### src/rtl/rob_commit_ctrl_if.sv
// Signal bundle between the ROB commit controller and its neighbours:
// dispatch, the temporary register file, the architectural file and the store unit.
interface rob_commit_ctrl_if #(
   parameter int AW = 5,
   parameter int DW = 73
);
   // dispatch / allocation
   logic          alloc_req;
   logic [4:0]    alloc_rd;
   logic [31:0]   alloc_pc;
   logic [1:0]    alloc_type;
   logic          alloc_gnt;
   logic [AW-1:0] alloc_tag;
   logic          full;
   logic          empty;

   // temporary register file
   logic [DW-1:0] rf_data_in;
   logic [AW-1:0] rf_waddr;
   logic          rf_new_entry;
   logic [AW-1:0] rf_rd_addr;
   logic [DW-1:0] rf_data_out;
   logic          rf_flush;

   // retire side
   logic          commit_we;
   logic [4:0]    commit_addr;
   logic [31:0]   commit_data;
   logic          store_commit;
   logic          redirect_valid;
   logic [31:0]   redirect_pc;

   modport slave (
      input  alloc_req, alloc_rd, alloc_pc, alloc_type, rf_data_out,
      output alloc_gnt, alloc_tag, full, empty,
      output rf_data_in, rf_waddr, rf_new_entry, rf_rd_addr, rf_flush,
      output commit_we, commit_addr, commit_data, store_commit,
      output redirect_valid, redirect_pc
   );

   modport master (
      output alloc_req, alloc_rd, alloc_pc, alloc_type, rf_data_out,
      input  alloc_gnt, alloc_tag, full, empty,
      input  rf_data_in, rf_waddr, rf_new_entry, rf_rd_addr, rf_flush,
      input  commit_we, commit_addr, commit_data, store_commit,
      input  redirect_valid, redirect_pc
   );
endinterface

### src/rtl/rob_commit_ctrl.sv
// Head/tail controller for the 32-entry speculative register file: allocates
// entries at the tail, retires completed entries in order from the head.
module rob_commit_ctrl #(
   parameter int DEPTH = 32,
   parameter int AW    = $clog2(DEPTH),
   parameter int DW    = 73
) (
   input  logic             clock,
   input  logic             reset,
   rob_commit_ctrl_if.slave bus
);

   typedef enum logic [1:0] {
      T_ALU    = 2'b00,
      T_LOAD   = 2'b01,
      T_STORE  = 2'b10,
      T_BRANCH = 2'b11
   } inst_type_e;

   typedef struct packed {
      logic [4:0]  rd_reg;
      logic [31:0] pc;
      inst_type_e  inst_type;
      logic [31:0] spec_data;
      logic        spec_valid;
      logic        valid;
   } entry_t;

   logic [AW-1:0] head;
   logic [AW-1:0] tail;
   logic [AW:0]   count;

   logic   full;
   logic   empty;
   logic   ready;
   logic   is_reg_write;
   logic   flush_hit;
   logic   grant;
   entry_t head_ent;
   entry_t new_ent;

   assign full  = (count == (AW+1)'(DEPTH));
   assign empty = (count == '0);

   assign head_ent     = entry_t'(bus.rf_data_out);
   assign ready        = ~empty & head_ent.valid & head_ent.spec_valid;
   assign is_reg_write = (head_ent.inst_type == T_ALU) || (head_ent.inst_type == T_LOAD);

   // A resolved branch whose next PC is not the fall-through squashes everything younger.
   assign flush_hit = ready & (head_ent.inst_type == T_BRANCH) &
                      (head_ent.spec_data != head_ent.pc + 32'd4);

   // Grant looks at this cycle's count only; a same-cycle retire does not free a slot early.
   assign grant = bus.alloc_req & ~full & ~bus.rf_flush & ~flush_hit;

   always_comb begin
      // NOTE: default every field first so no path through this block can infer a latch.
      new_ent            = '0;
      new_ent.rd_reg     = bus.alloc_rd;
      new_ent.pc         = bus.alloc_pc;
      new_ent.inst_type  = inst_type_e'(bus.alloc_type);
      new_ent.spec_valid = 1'b0;
      new_ent.valid      = 1'b1;
   end

   assign bus.alloc_gnt    = grant;
   assign bus.alloc_tag    = tail;
   assign bus.full         = full;
   assign bus.empty        = empty;
   assign bus.rf_data_in   = DW'(new_ent);
   assign bus.rf_waddr     = tail;
   assign bus.rf_new_entry = grant;
   assign bus.rf_rd_addr   = head;

   // NOTE: state registers use non-blocking assignments so every flop samples pre-edge values.
   always_ff @(posedge clock or posedge reset) begin : ptr_state
      if (reset) begin
         head  <= '0;
         tail  <= '0;
         count <= '0;
      end else if (flush_hit) begin
         head  <= '0;
         tail  <= '0;
         count <= '0;
      end else begin
         if (ready) head <= head + AW'(1);
         if (grant) tail <= tail + AW'(1);
         case ({grant, ready})
            2'b10:   count <= count + (AW+1)'(1);
            2'b01:   count <= count - (AW+1)'(1);
            default: count <= count;
         endcase
      end
   end

   // Retire results are registered: they appear the cycle after the head was seen ready.
   always_ff @(posedge clock or posedge reset) begin : retire_out
      if (reset) begin
         bus.commit_we      <= 1'b0;
         bus.commit_addr    <= '0;
         bus.commit_data    <= '0;
         bus.store_commit   <= 1'b0;
         bus.rf_flush       <= 1'b0;
         bus.redirect_valid <= 1'b0;
         bus.redirect_pc    <= '0;
      end else begin
         bus.commit_we      <= ready & is_reg_write & (head_ent.rd_reg != 5'd0);
         bus.store_commit   <= ready & (head_ent.inst_type == T_STORE);
         bus.rf_flush       <= flush_hit;
         bus.redirect_valid <= flush_hit;
         if (ready & is_reg_write) begin
            bus.commit_addr <= head_ent.rd_reg;
            bus.commit_data <= head_ent.spec_data;
         end
         if (flush_hit) bus.redirect_pc <= head_ent.spec_data;
      end
   end

endmodule

### src/flat_wrapper.sv
// flat-port wrapper written by rule: the top's interface ports become plain ports
module rob_commit_ctrl_flat 
#(
   parameter int DEPTH = 32,
   parameter int AW    = $clog2(DEPTH),
   parameter int DW    = 73
)
  (clock, reset, bus_alloc_req, bus_alloc_rd, bus_alloc_pc, bus_alloc_type, bus_rf_data_out, bus_alloc_gnt, bus_alloc_tag, bus_full, bus_empty, bus_rf_data_in, bus_rf_waddr, bus_rf_new_entry, bus_rf_rd_addr, bus_rf_flush, bus_commit_we, bus_commit_addr, bus_commit_data, bus_store_commit, bus_redirect_valid, bus_redirect_pc);
  rob_commit_ctrl_if #(.AW(AW), .DW(DW)) bus_i ();
  input  logic clock;
  input  logic reset;
  input wire logic [$bits(bus_i.alloc_req)-1:0] bus_alloc_req;
  input wire logic [$bits(bus_i.alloc_rd)-1:0] bus_alloc_rd;
  input wire logic [$bits(bus_i.alloc_pc)-1:0] bus_alloc_pc;
  input wire logic [$bits(bus_i.alloc_type)-1:0] bus_alloc_type;
  input wire logic [$bits(bus_i.rf_data_out)-1:0] bus_rf_data_out;
  output wire logic [$bits(bus_i.alloc_gnt)-1:0] bus_alloc_gnt;
  output wire logic [$bits(bus_i.alloc_tag)-1:0] bus_alloc_tag;
  output wire logic [$bits(bus_i.full)-1:0] bus_full;
  output wire logic [$bits(bus_i.empty)-1:0] bus_empty;
  output wire logic [$bits(bus_i.rf_data_in)-1:0] bus_rf_data_in;
  output wire logic [$bits(bus_i.rf_waddr)-1:0] bus_rf_waddr;
  output wire logic [$bits(bus_i.rf_new_entry)-1:0] bus_rf_new_entry;
  output wire logic [$bits(bus_i.rf_rd_addr)-1:0] bus_rf_rd_addr;
  output wire logic [$bits(bus_i.rf_flush)-1:0] bus_rf_flush;
  output wire logic [$bits(bus_i.commit_we)-1:0] bus_commit_we;
  output wire logic [$bits(bus_i.commit_addr)-1:0] bus_commit_addr;
  output wire logic [$bits(bus_i.commit_data)-1:0] bus_commit_data;
  output wire logic [$bits(bus_i.store_commit)-1:0] bus_store_commit;
  output wire logic [$bits(bus_i.redirect_valid)-1:0] bus_redirect_valid;
  output wire logic [$bits(bus_i.redirect_pc)-1:0] bus_redirect_pc;
  assign bus_i.alloc_req = bus_alloc_req;
  assign bus_i.alloc_rd = bus_alloc_rd;
  assign bus_i.alloc_pc = bus_alloc_pc;
  assign bus_i.alloc_type = bus_alloc_type;
  assign bus_i.rf_data_out = bus_rf_data_out;
  assign bus_alloc_gnt = bus_i.alloc_gnt;
  assign bus_alloc_tag = bus_i.alloc_tag;
  assign bus_full = bus_i.full;
  assign bus_empty = bus_i.empty;
  assign bus_rf_data_in = bus_i.rf_data_in;
  assign bus_rf_waddr = bus_i.rf_waddr;
  assign bus_rf_new_entry = bus_i.rf_new_entry;
  assign bus_rf_rd_addr = bus_i.rf_rd_addr;
  assign bus_rf_flush = bus_i.rf_flush;
  assign bus_commit_we = bus_i.commit_we;
  assign bus_commit_addr = bus_i.commit_addr;
  assign bus_commit_data = bus_i.commit_data;
  assign bus_store_commit = bus_i.store_commit;
  assign bus_redirect_valid = bus_i.redirect_valid;
  assign bus_redirect_pc = bus_i.redirect_pc;
  rob_commit_ctrl #(.DEPTH(DEPTH), .AW(AW), .DW(DW)) u_core (.clock(clock), .reset(reset), .bus(bus_i));
endmodule
### config.mk
export PLATFORM = asap7
export DESIGN_NAME = rob_commit_ctrl_flat
export DESIGN_NICKNAME = d
export VERILOG_FILES = /design/src/rtl/rob_commit_ctrl_if.sv /design/src/rtl/rob_commit_ctrl.sv /design/src/flat_wrapper.sv
export SDC_FILE = /design/constraint.sdc
export NUM_CORES = 1
export LEC_CHECK = 0
export BUFFER_PORTS_ARGS = -buffer_cell BUFx2_ASAP7_75t_R
export CORE_AREA = 1 1 17 17.2
export CORNER = TC
export DETAILED_ROUTE_END_ITERATION = 7
export DIE_AREA = 0 0 18 18.2
export GPL_TIMING_DRIVEN = 0
export PLACE_DENSITY = 0.67
export SLEW_MARGIN = 20
export SYNTH_ARGS = -nofsm -noshare
export SYNTH_HDL_FRONTEND = slang
export SYNTH_SLANG_ARGS = --single-unit
### constraint.sdc
# times in ps, capacitances in fF
create_clock -name clock -period 1210 [get_ports clock]
set_clock_uncertainty 10 [all_clocks]
set_input_delay 60.5 -clock clock [delete_from_list [all_inputs] [get_ports clock]]
set_output_delay 60.5 -clock clock [all_outputs]
set_load 5 [all_outputs]
; ---- Word level (Yosys, flattened, before mapping)
; Index checks and enable logic that the tools add are counted.
[classes]
n_addsub = 5
n_eq_ne = 7
muxes = 6
n_bitwise = 14
n_reduce_logical = 7
[ops]
columns = cell, n
row1 = $add A32 B3 Y32 const B, 1
row2 = $ne A32 B32 Y1, 1
row3 = $mux W5, 4
row4 = $pmux W6 S2, 1
row5 = $add A5 B1 Y5 const B, 2
row6 = $and A1 B1 Y1, 10
row7 = $add A6 B1 Y6 const B, 1
row8 = $eq A2 B2 Y1 const B, 3
row9 = $eq A6 B6 Y1 const B, 1
row10 = $logic_not A6 Y1, 1
row11 = $mux W6, 1
row12 = $sub A6 B1 Y6 const B, 1
row13 = $reduce_bool A5 Y1, 1
row14 = $eq A2 B1 Y1 const B, 2
row15 = $not A1 Y1, 4
row16 = $reduce_bool A2 Y1, 2
row17 = $reduce_bool A3 Y1, 1
row18 = $logic_not A2 Y1, 1
row19 = $logic_or A1 B1 Y1, 1
[totals]
regBits = 88
input_bits = 115
out_inout_bits = 165
word_cells = 48

; ---- Longest topological paths before layout
; Gate-level depths: netlist of run 1.
[logic_depth]
word_depth = 11
mapped_depth = 17
depth_no_buf = 13

; ---- Least setup slack after synthesis of run 1
; No wires, ideal clock.
[synth_path]
path_type = input to register
startpoint = input port bus_rf_data_out[39]
endpoint = register u_core.count[4]
setup_time_ps = 8.7
arrival_time_ps = 534.2
required_time_ps = 1191.3
setup_slack_ps = 657.1
stages = 17
n_path_buf = 4
cell_sequence = BUFx2 -> AND5x2 -> BUFx4f -> AND5x1 -> XNOR2x2 -> AO221x1 -> AOI21x1 -> AND4x1 -> BUFx2 -> NOR2x1 -> FAx1 -> BUFx2 -> AND4x1 -> OR3x1 -> INVx1 -> OR3x1 -> AO32x1
[synth_between]
elab_chain_len = 8
word_cells_on_any_way = 10
cone_classes = add/sub (1) / eq/ne (3) / mux (2) / bitwise (3) / reduce/logical (1)
[synth_lines]
columns = item, line
row1 = from (decl), flat_wrapper.sv:16  ; input wire logic [$bits(bus_i.rf_data_out)-1:0] bus_rf_data_out;
row2 = $add A32 B3 Y32 (*), rob_commit_ctrl.sv:51  ; (head_ent.spec_data != head_ent.pc + 32'd4);
row3 = $ne A32 B32 Y1 (*), rob_commit_ctrl.sv:51
row4 = $and A1 B1 Y1 (*), rob_commit_ctrl.sv:50  ; assign flush_hit = ready & (head_ent.inst_type == T_BRANCH) &
row5 = $not A1 Y1, rob_commit_ctrl.sv:54  ; assign grant = bus.alloc_req & ~full & ~bus.rf_flush & ~flush_hit;
row6 = $and A1 B1 Y1, rob_commit_ctrl.sv:54
row7 = $eq A2 B1 Y1 / $eq A2 B2 Y1 (equally long branches), rob_commit_ctrl.sv:88  ; case ({grant, ready})
row8 = $pmux W6 S2, rob_commit_ctrl.sv:88
row9 = $mux W6, rob_commit_ctrl.sv:81  ; end else if (flush_hit) begin
row10 = to (signal assigned), rob_commit_ctrl.sv:89  ; 2'b10: count <= count + (AW+1)'(1);
row11 = to (signal assigned), rob_commit_ctrl.sv:90  ; 2'b01: count <= count - (AW+1)'(1);
row12 = to (signal assigned), rob_commit_ctrl.sv:91  ; default: count <= count;
row13 = to (decl), rob_commit_ctrl.sv:31  ; logic [AW:0] count;
; Every way passes the cells marked *; elsewhere a longest branch is shown, timed or not.
; A chain may end at the register's enable or synchronous reset.

; ---- Worst setup path in the final report of run 1
[layout_path]
startpoint = register u_core.count[3]
endpoint = output port bus_rf_new_entry
[layout_between]
elab_chain_len = 8
word_cells_on_any_way = 12
cone_classes = eq/ne (1) / bitwise (10) / reduce/logical (1)
[layout_lines]
columns = item, line
row1 = $logic_not A6 Y1, rob_commit_ctrl.sv:43  ; assign empty = (count == '0);
row2 = $not A1 Y1, rob_commit_ctrl.sv:46  ; assign ready = ~empty & head_ent.valid & head_ent.spec_valid;
row3 = $and A1 B1 Y1 (2 in series), rob_commit_ctrl.sv:46
row4 = $and A1 B1 Y1 (2 in series), rob_commit_ctrl.sv:50
row5 = $not A1 Y1, rob_commit_ctrl.sv:54
row6 = $and A1 B1 Y1 (*), rob_commit_ctrl.sv:54
row7 = to (decl), flat_wrapper.sv:23  ; output wire logic [$bits(bus_i.rf_new_entry)-1:0] bus_rf_new_entry;
; Marked as above.

==> results of run 1 <==
[worst max-delay path, stage by stage (launching register included)]
cell         delay (ps)
DFFASRHQNx1          89
AND4x1               41
AND3x1               23
BUFx2                23
NOR2x1               37
AND3x1               44
OAI21x1              34
BUFx2                46
BUFx2                41
AND2x2               30
BUFx2                19
BUFx2                26
[synthesized netlist by cell type (all sizes together) (3+ instances only)]
master	count	share of area (%)
BUF	113	9.4
INV	103	5.1
DFFASRHQN	88	38
NAND2	85	8.4
OA21	73	8.5
AND4	38	4.4
XNOR2	32	5.8
AND3	30	3.0
XOR2	16	2.9
AND2	13	1.3
AO21	13	1.3
OR3	11	1.1
AND5	9	1.4
NAND3	8	1.5
NOR2	7	0.70
AOI21	6	0.79
OA211	6	0.79
OR2	6	0.60
OR5	6	0.79
OAI21	5	0.66
AO32	3	0.40
OR4	3	0.35
[kinds of logic (layout without fill, tap and decap cells)]
group / count (synthesis) / in the layout
other cells: 2 / 122
compound gates: 117 / 117
flops: 88 / 88
buf+inv: 216 / 444
xor+xnor: 48 / 48
simple gates: 217 / 217
fa+ha+maj: 1 / 1
[worst paths after layout]
path | startpoint | to | cells after the start
max reg2reg | u_core.count[3] | u_core.count[4] | 14
min reg2reg | u_core.bus.redirect_pc[5] | u_core.bus.redirect_pc[5] | 2
min in group asynchronous | reset | u_core.bus.commit_addr[3] | 3
min | bus_rf_data_out[10] | u_core.bus.commit_data[8] | 2
max in group asynchronous | reset | u_core.bus.commit_data[17] | 4
max | u_core.count[3] | bus_rf_new_entry | 11
[power breakdown]
| part | switching (µW) | total, µW | leakage, µW | internal, µW |
|---|---|---|---|---|
| sequential | 22.2 | 144 | 0.0164 | 122 |
| clock | 31.4 | 58.5 | 0.00245 | 27.0 |
| combinational | 124 | 220 | 0.0633 | 95.8 |
| total | 177 | 422 | 0.0821 | 244 |
[per-layer routing]
metal  part of all wire, %  GRT usage, %  wire (µm)
M6                       0             0          0
M3                      45         15.57       1034
M7                       0             0          0
M4                      11         3.934        262
M2                      37         18.02        854
M5                     7.0         3.800        163
[per-stage QoR]
step / setup WS [ps] / instance area (µm²) / total power (µW)
finish: 615.0 / 114.6 / 421.8
global route: 588.8 / 114.6 / 436.0
CTS: 611.5 / 114.1 / 423.5
detailed placement: 620.0 / 112.0 / 366.1
global placement: 622.0 / 111.4 / 364.5
floorplan: 657.1 / 93.28 / 311.3
[registers in the layout, summed over array words and instances, names as in the netlist]
signal and count:
u_core.bus.alloc_tag 5, u_core.bus.commit_addr 5, u_core.bus.commit_data 32, u_core.bus.commit_we 1
u_core.bus.redirect_pc 32, u_core.bus.redirect_valid 1, u_core.bus.rf_rd_addr 5, u_core.bus.store_commit 1
u_core.count 6
[layout make-up]
type / instances / area (µm²) / area share [%]
Clock inverter: 3 / 0.2479 / 0.2162
Tap cell: 118 / 3.441 / 3.002
Buffer: 113 / 8.296 / 7.237
Multi-Input combinational cell: 383 / 41.77 / 36.44
Timing Repair Buffer: 212 / 15.95 / 13.92
Clock buffer: 13 / 1.677 / 1.463
Tie cell: 122 / 5.336 / 4.655
Inverter: 103 / 4.549 / 3.968
Sequential cell: 88 / 33.36 / 29.10
[timing repair]
| action | in CTS | in global routing |
|---|---|---|
| endpoints found under the hold margin | 21 | 7 |
| setup endpoints to repair | 0 | 0 |
| hold buffers | 2 | 7 |
==> results.yml, run 1 <==
run_status:
  status: "complete, no violations"
placed_design:
  placement.io_buffers: 201
  dpl.hpwl_um: 1886
  placed_cells: 1130
  gp_congestion: 0.5374
hold_path:
  hold_path.class: "primary input to flip-flop"
routing:
  via_per_inst: 6.192
  drc: 0
  antenna_left: 0
  totalWireLength_um: 2315
  wl_per_cell_um: 2.004
  num_vias: 7152
  drt-initial-drc-count: 123
  first_pass_iters: 3
clocking:
  clk_latency_ps: 66
  cts_tree: "done"
  cts.clk_slew.worst_paths_ps: 30
  cts-htree-levels: 3
  post_cts_resized: 0
  postCtsSetupBuffers: 0
  cts.sinks: 88
  cts_max_path_buffers: 2
  numCtsBuffers: 9
  cts-root-buf: "BUFx4"
yosys:
  synth-seq-area-share_pct: 37.89
  synthAdderAreaFrac_pct: 0.2319
  netlist_area_um2: 88.03
  synth-main-ff-cell: "DFFASRHQNx1"
  synth_xor_area_share_pct: 8.745
  ys_seq_elements: 88
  synth_cell_type_count: 37
  synth_cells: 689
  synth_compound_area_share_pct: 14.79
  synth-async-reset-ratio_pct: 100.0
  avgSynthCellArea_um2: 0.1278
  yosys_warnings: 1
  synth_comb_area_leader: "simple AND/OR/NAND/NOR gates"
  yosys.area_share.simple_pct: 23.68
layout:
  fillCellCount: 1385
  area_growth_pct: 30.21
  n_antenna_cell: 0
  fin_util_pct: 45.17
  layout_common_cells: "BUFx2 (321), INVx1 (101), TIEHIx1 (89)"
  layout.nets: 1148
  drive_gt1_share_pct: 47.83
  final_cell_count_no_fill: 1155
  final_common_cell: "BUFx2"
worst_setup_path:
  critPathMaxFanout: 10
  critical_path_required_ps: 1140
  path_class: "flip-flop to output port"
  end_kind: "output port"
  reg2reg_setup_slack_ps: 679
  crit_path_start_kind: "flip-flop"
  crit_arrival_ps: 525
sta:
  report.final.hold_viol_count: 0
  period_share_pct: 49.18
  relSlewSlack_pct: 73.68
  whs_ps: 4.989
  grt_setup_unrepaired: "false"
  finalSetupTns_ps: 0
  fmax_mhz: 1681
  worst_pin_slew_ps: 84.22
  min_period_ps: 595.0
  setup_viol: 0
  finalMaxSlewViolations: 0
die:
  core_um2: 253.8
  fp-row-count: 59
  die_w_um: 18
  die_h_um: 18.20
  io_pins: 280
  dieArea_um2: 327.6
  initial_core_util_pct: 34.69
pwr:
  power_density_nw_per_um2: 3680
  leakagePower_uw: 0.08210
  vdd_drop_max_v: 0.001227
global_route:
  grt_overflow: 0
  grt.total_usage_pct: 8.353
  grt_max_degree: 36
  grt_pass1_vias: 6682
  grt_pass1_wl_um: 3447
flow_run:
  cap_violations: 0
Power figures use the tool's default switching activity.
==> run 2: changes to the inputs <==
--- a/config.mk
+++ b/config.mk
@@ -11,7 +11,7 @@
 export DETAILED_ROUTE_END_ITERATION = 7
 export DIE_AREA = 0 0 18 18.2
 export GPL_TIMING_DRIVEN = 0
-export PLACE_DENSITY = 0.67
+export PLACE_DENSITY = 0.69
 export SLEW_MARGIN = 20
 export SYNTH_ARGS = -nofsm -noshare
 export SYNTH_HDL_FRONTEND = slang
==> constraint.sdc (replaced) <==
# times in ps, capacitances in fF
create_clock -name clock -period 540 [get_ports clock]
set_clock_uncertainty 10 [all_clocks]
set_input_delay 27 -clock clock [delete_from_list [all_inputs] [get_ports clock]]
set_output_delay 27 -clock clock [all_outputs]
set_load 5 [all_outputs]
==> run 2 against run 1 <==
Effect of this change: register-to-register slack got worse by 650 ps; clock-buffer cell count fell by 1; via count grew 6.5%; power rose by 130%; critical endpoint unchanged; largest cell class unchanged.
==> results.yml, run 2 (synthesized netlist as in run 1, its figures left out) <==
worst_setup_path:
  path_class: "flip-flop to output port"
  r2r_end: "u_core.count[4]"
  rr_startpoint: "u_core.count[1]"
  reg2reg_setup_slack_ps: 28
  critical_path_required_ps: 503
  critPathMaxFanout: 10
  crit_arrival_ps: 480
  crit_path_start_kind: "flip-flop"
  reg2reg_depth: 14
  end_kind: "output port"
sta:
  period_share_pct: 95.69
  grt_setup_unrepaired: "false"
  setup_viol: 0
  worst_pin_slew_ps: 94.31
  fmax_mhz: 1935
  finalMaxSlewViolations: 0
  relSlewSlack_pct: 70.53
  min_period_ps: 516.7
  report.final.hold_viol_count: 0
  whs_ps: 5.322
layout:
  reg_top3: "u_core.bus.commit_data: 32 flops, u_core.bus.redirect_pc: 32 flops, u_core.count: 6 flops"
  layout.nets: 1228
  n_antenna_cell: 0
  stdcell_area_um2: 120.3
  layout_common_cells: "BUFx2 (394), INVx1 (101), TIEHIx1 (89)"
  final_common_cell: "BUFx2"
  drive_gt1_share_pct: 51.57
  area_growth_pct: 36.70
die:
  dieArea_um2: 327.6
  io_pins: 280
  die_h_um: 18.20
  fp-row-count: 59
  core_um2: 253.8
  die_w_um: 18
  initial_core_util_pct: 34.69
clocking:
  cts.clk_slew.worst_paths_ps: 27
  numCtsBuffers: 9
  cts_tree: "done"
  cts-root-buf: "BUFx4"
  cts_max_path_buffers: 2
  clk_latency_ps: 66
  cts.sinks: 88
  cts-htree-levels: 3
routing:
  drc: 0
  antenna_left: 0
  wl_per_cell_um: 1.959
  num_vias: 7615
  totalWireLength_um: 2419
  via_per_inst: 6.166
  drt-initial-drc-count: 139
  first_pass_iters: 3
hold_path:
  holdCritStartpoint: "bus_rf_data_out[35]"
  min_delay_path_depth: 5
  whs_endpoint: "u_core.bus.commit_we"
  hold_path.class: "primary input to flip-flop"
pwr:
  leakagePower_uw: 0.08783
  intPower_uw: 547.7
  pwr-share-comb_pct: 53.8
  power.share.clock_pct: 12.6
  p_sw_uw: 401.7
  power_density_nw_per_um2: 7890
  vdd_drop_max_v: 0.002858
  seqPwrFrac_pct: 33.7
  switching_share_pct: 42.31
  power_uw: 949.5
placed_design:
  dpl.hpwl_um: 1871
  placement.io_buffers: 201
  gp_congestion: 0.5406
  dpl-instance-area_um2: 112.0
global_route:
  grt_pass1_vias: 7101
  grt_overflow: 0
  grt_max_degree: 37
  grt.total_usage_pct: 8.768
  grt_pass1_wl_um: 3606
run_status:
  status: "complete, no violations"
flow_run:
  cap_violations: 0
[run 2: changes by cell type in the layout (fill, tap and decap cells not counted), sizes merged]
cell / change
INV: +1
BUF: +79
[run 2: stage by stage]
step	TNS, ps	instances	util, %	setup WS (ps)
CTS	0	1229	47.22	0.7196
global route	0	1235	47.42	4.780
global placement	-11.37	1128	43.89	-11.37
floorplan	0	809	-	20.63
finish	0	1235	47.42	23.28
detailed placement	-15.98	1130	44.15	-15.98
[run 2: worst max-delay path, stage by stage, from the launching register on]
cell	delay, ps
DFFASRHQNx1	74
AND4x1	51
AND3x1	28
BUFx2	23
NOR2x1	32
AND3x1	37
OAI21x1	18
BUFx3	35
BUFx2	38
AND2x2	27
BUFx2	18
BUFx2	26
[run 2: layout make-up]
type	instances	area [µm²]
Clock buffer	12	1.371
Fill cell	1369	133.4
Buffer	113	8.311
Timing Repair Buffer	292	21.88
Multi-Input combinational cell	383	41.77
Sequential cell	88	33.36
Tap cell	118	3.441
Tie cell	122	5.336
Inverter	103	4.549
Clock inverter	4	0.3208
[run 2: power by group through the flow]
| stage | sequential, µW | clock [µW] | combinational, µW |
|---|---|---|---|
| floorplan | 322 | 0 | 376 |
| global placement | 328 | 0 | 488 |
| detailed placement | 327 | 0 | 493 |
| CTS | 321 | 121 | 507 |
| global route | 324 | 127 | 532 |
| finish | 320 | 119 | 511 |
[run 2: worst max path at each step]
| stage | startpoint | end | slack [ps] |
|---|---|---|---|
| CTS | u_core.count[1] | bus_rf_new_entry | 0.7 |
| global placement | bus_rf_data_out[40] | u_core.count[4] | -11 |
| floorplan | bus_rf_data_out[39] | u_core.count[4] | 21 |
| global route | u_core.count[1] | bus_rf_new_entry | 5 |
| detailed placement | bus_rf_data_out[40] | u_core.count[4] | -16 |
| finish | u_core.count[1] | bus_rf_new_entry | 23 |
[run 2: what timing repair did]
action / in CTS / in global routing
gates resized for setup: 1 / 0
setup endpoints to repair: 2 / 2
setup buffers: 1 / 6
hold endpoints to repair: 91 / 0
hold buffers: 82 / 0
[run 2: per-layer routing]
metal,global-route usage [%],up-vias,wire (µm)
M7,0,-,0
M6,0,0,0
M5,3.825,0,161
M4,3.635,182,291
M3,16.72,555,1102
M2,19.06,3984,864
M1,-,2894,-
==> run 3: changes to the inputs <==
--- a/config.mk
+++ b/config.mk
@@ -6,12 +6,13 @@
 export NUM_CORES = 1
 export LEC_CHECK = 0
 export BUFFER_PORTS_ARGS = -buffer_cell BUFx2_ASAP7_75t_R
-export CORE_AREA = 1 1 17 17.2
+export CORE_AREA = 1.5 1.5 17.5 17.7
 export CORNER = TC
 export DETAILED_ROUTE_END_ITERATION = 7
-export DIE_AREA = 0 0 18 18.2
+export DIE_AREA = 0 0 19 19.2
 export GPL_TIMING_DRIVEN = 0
 export PLACE_DENSITY = 0.69
+export RECOVER_POWER = 25
 export SLEW_MARGIN = 20
 export SYNTH_ARGS = -nofsm -noshare
 export SYNTH_HDL_FRONTEND = slang
==> run 3 against run 2 <==
Effect of this change: register-to-register slack improved by 12 ps; critical path depth unchanged; power up 0.64%; highest routed layer unchanged.
==> results.yml, run 3 (synthesized netlist as in run 1, its figures left out) <==
routing:
  first_pass_iters: 2
  num_vias: 7521
  antenna_left: 0
  drt-initial-drc-count: 116
  via_per_inst: 6.110
  wl_per_cell_um: 2.082
  drc: 0
  totalWireLength_um: 2563
sta:
  fmax_mhz: 1936
  worst_pin_slew_ps: 253.4
  report.final.hold_viol_count: 0
  min_period_ps: 516.6
  relSlewSlack_pct: 20.80
  setup_viol: 0
  period_share_pct: 95.66
  finalMaxSlewViolations: 0
pwr:
  leakagePower_uw: 0.08662
  power_uw: 955.5
  power_density_nw_per_um2: 7979
  vdd_drop_max_v: 0.002995
worst_setup_path:
  critPathMaxStageDelay_ps: 78
  critPathMaxFanout: 10
  path_class: "flip-flop to output port"
  end_kind: "output port"
  crit_path_start_kind: "flip-flop"
  path_cells: "AND4x2, AND3x1, BUFx2, NOR2x2, AND3x1, OAI21x1, BUFx3, BUFx2, AND2x2, BUFx2, BUFx2"
  slowest_stage: "DFFASRHQNx1"
  critical_path_required_ps: 503
  crit_arrival_ps: 480
  crit_path_frequent_cell: "BUFx2"
die:
  fp-row-count: 59
  core_um2: 254.6
  initial_core_util_pct: 34.57
  dieArea_um2: 364.8
  die_w_um: 19
  io_pins: 280
  die_h_um: 19.20
placed_design:
  dpl.hpwl_um: 2040
  gp_congestion: 0.5324
  placement.io_buffers: 201
global_route:
  use_m2_pct: 17.24
  grt_max_degree: 32
  gr-usage-m3_pct: 16.14
  grt.total_usage_pct: 8.280
  grt_use_m4_pct: 3.952
  busiest_layer: "M2"
  grt_pass1_wl_um: 3836
  grt_overflow: 0
  grt_pass1_vias: 7182
clocking:
  clk_latency_ps: 67
  cts_tree: "done"
  cts-htree-levels: 3
  cts-root-buf: "BUFx4"
  cts.clk_slew.worst_paths_ps: 26
  cts_max_path_buffers: 2
  numCtsBuffers: 9
  cts.sinks: 88
run_status:
  status: "complete, no violations"
layout:
  reg_top3: "u_core.bus.commit_data: 32 flops, u_core.bus.redirect_pc: 32 flops, u_core.count: 6 flops"
  layout.nets: 1225
  area_growth_pct: 36.02
  layout_common_cells: "BUFx2 (398), INVx1 (102), TIEHIx1 (89)"
  fin_util_pct: 47.03
  n_antenna_cell: 0
  final_common_cell: "BUFx2"
  drive_gt1_share_pct: 51.48
  fillCellCount: 1396
hold_path:
  hold_path.class: "primary input to flip-flop"
flow_run:
  cap_violations: 0
-- run 3: cell types whose count changed in the layout (fill, tap and decap cells not counted), sizes merged --
cell / delta
INV: -3
BUF: -1
-- run 3: final cells by class --
class                      instances  area [µm²]  share of cell area [%]
buffer                           113       8.311                   6.940
clock buffer                      14       1.750                   1.461
clock inverter                     1     0.08748                 0.07305
inverter                         103       4.520                   3.774
multi-input combinational        383       41.84                   34.94
sequential                        88       33.36                   27.86
tap                              118       3.441                   2.873
tie                              122       5.336                   4.456
timing repair buffer             289       21.10                   17.62
-- run 3: worst paths after layout --
| path | from | end | slack (ps) | cells after the start |
|---|---|---|---|---|
| setup / recovery | u_core.count[1] | bus_rf_new_entry | 23 | 11 |
| hold / removal | bus_rf_data_out[1] | u_core.bus.commit_we | 3 | 4 |
| setup reg to reg | u_core.count[1] | u_core.count[4] | 41 | 14 |
| hold reg to reg | u_core.bus.redirect_pc[5] | u_core.bus.redirect_pc[5] | 59 | 2 |
| max in group asynchronous | reset | u_core.bus.commit_data[16] | 305 | 6 |
| min in group asynchronous | reset | u_core.bus.commit_addr[0] | 58 | 5 |
-- run 3: power by group --
part	internal [µW]	switching, µW
sequential	273	48.5
combinational	223	284
clock	60.6	66.3
-- run 3: critical path, delay by kind of cell (launching register included) --
family | cells | cell delay (ps)
AND/OR/NAND/NOR | 5 | 160
flip-flops | 1 | 78
AO/OA/AOI/OAI | 1 | 24
buffers and inverters | 5 | 146
-- run 3: metal layers --
| layer | share of wire, % | wire, µm |
|---|---|---|
| M5 | 7.1 | 182 |
| M6 | 0 | 0 |
| M2 | 36 | 927 |
| M7 | 0 | 0 |
| M3 | 46 | 1173 |
| M4 | 11 | 280 |
-- run 3: per-stage QoR --
| step | cells | hold slack [ps] | instance area [µm²] | setup WS (ps) | TNS (ps) |
|---|---|---|---|---|---|
| after global placement | 1128 | 40.61 | 111.4 | -12.03 | -12.03 |
| after CTS | 1228 | 0.8904 | 120.0 | 2.925 | 0 |
| after detailed placement | 1130 | 41.25 | 112.0 | -13.05 | -13.05 |
| after floorplan | 809 | 18.63 | 93.28 | 20.63 | 0 |
| final | 1231 | 3.212 | 119.7 | 23.44 | 0 |
| after global routing | 1231 | 0.5576 | 119.7 | -0.1562 | -0.1562 |
-- run 3: what timing repair did --
action	CTS	global route
setup buffers	1	1
gates resized for setup	1	2
endpoints found under the hold margin	99	5
pin swaps	0	0
gates cloned	0	0
hold buffers	82	2
setup endpoints to repair	1	2
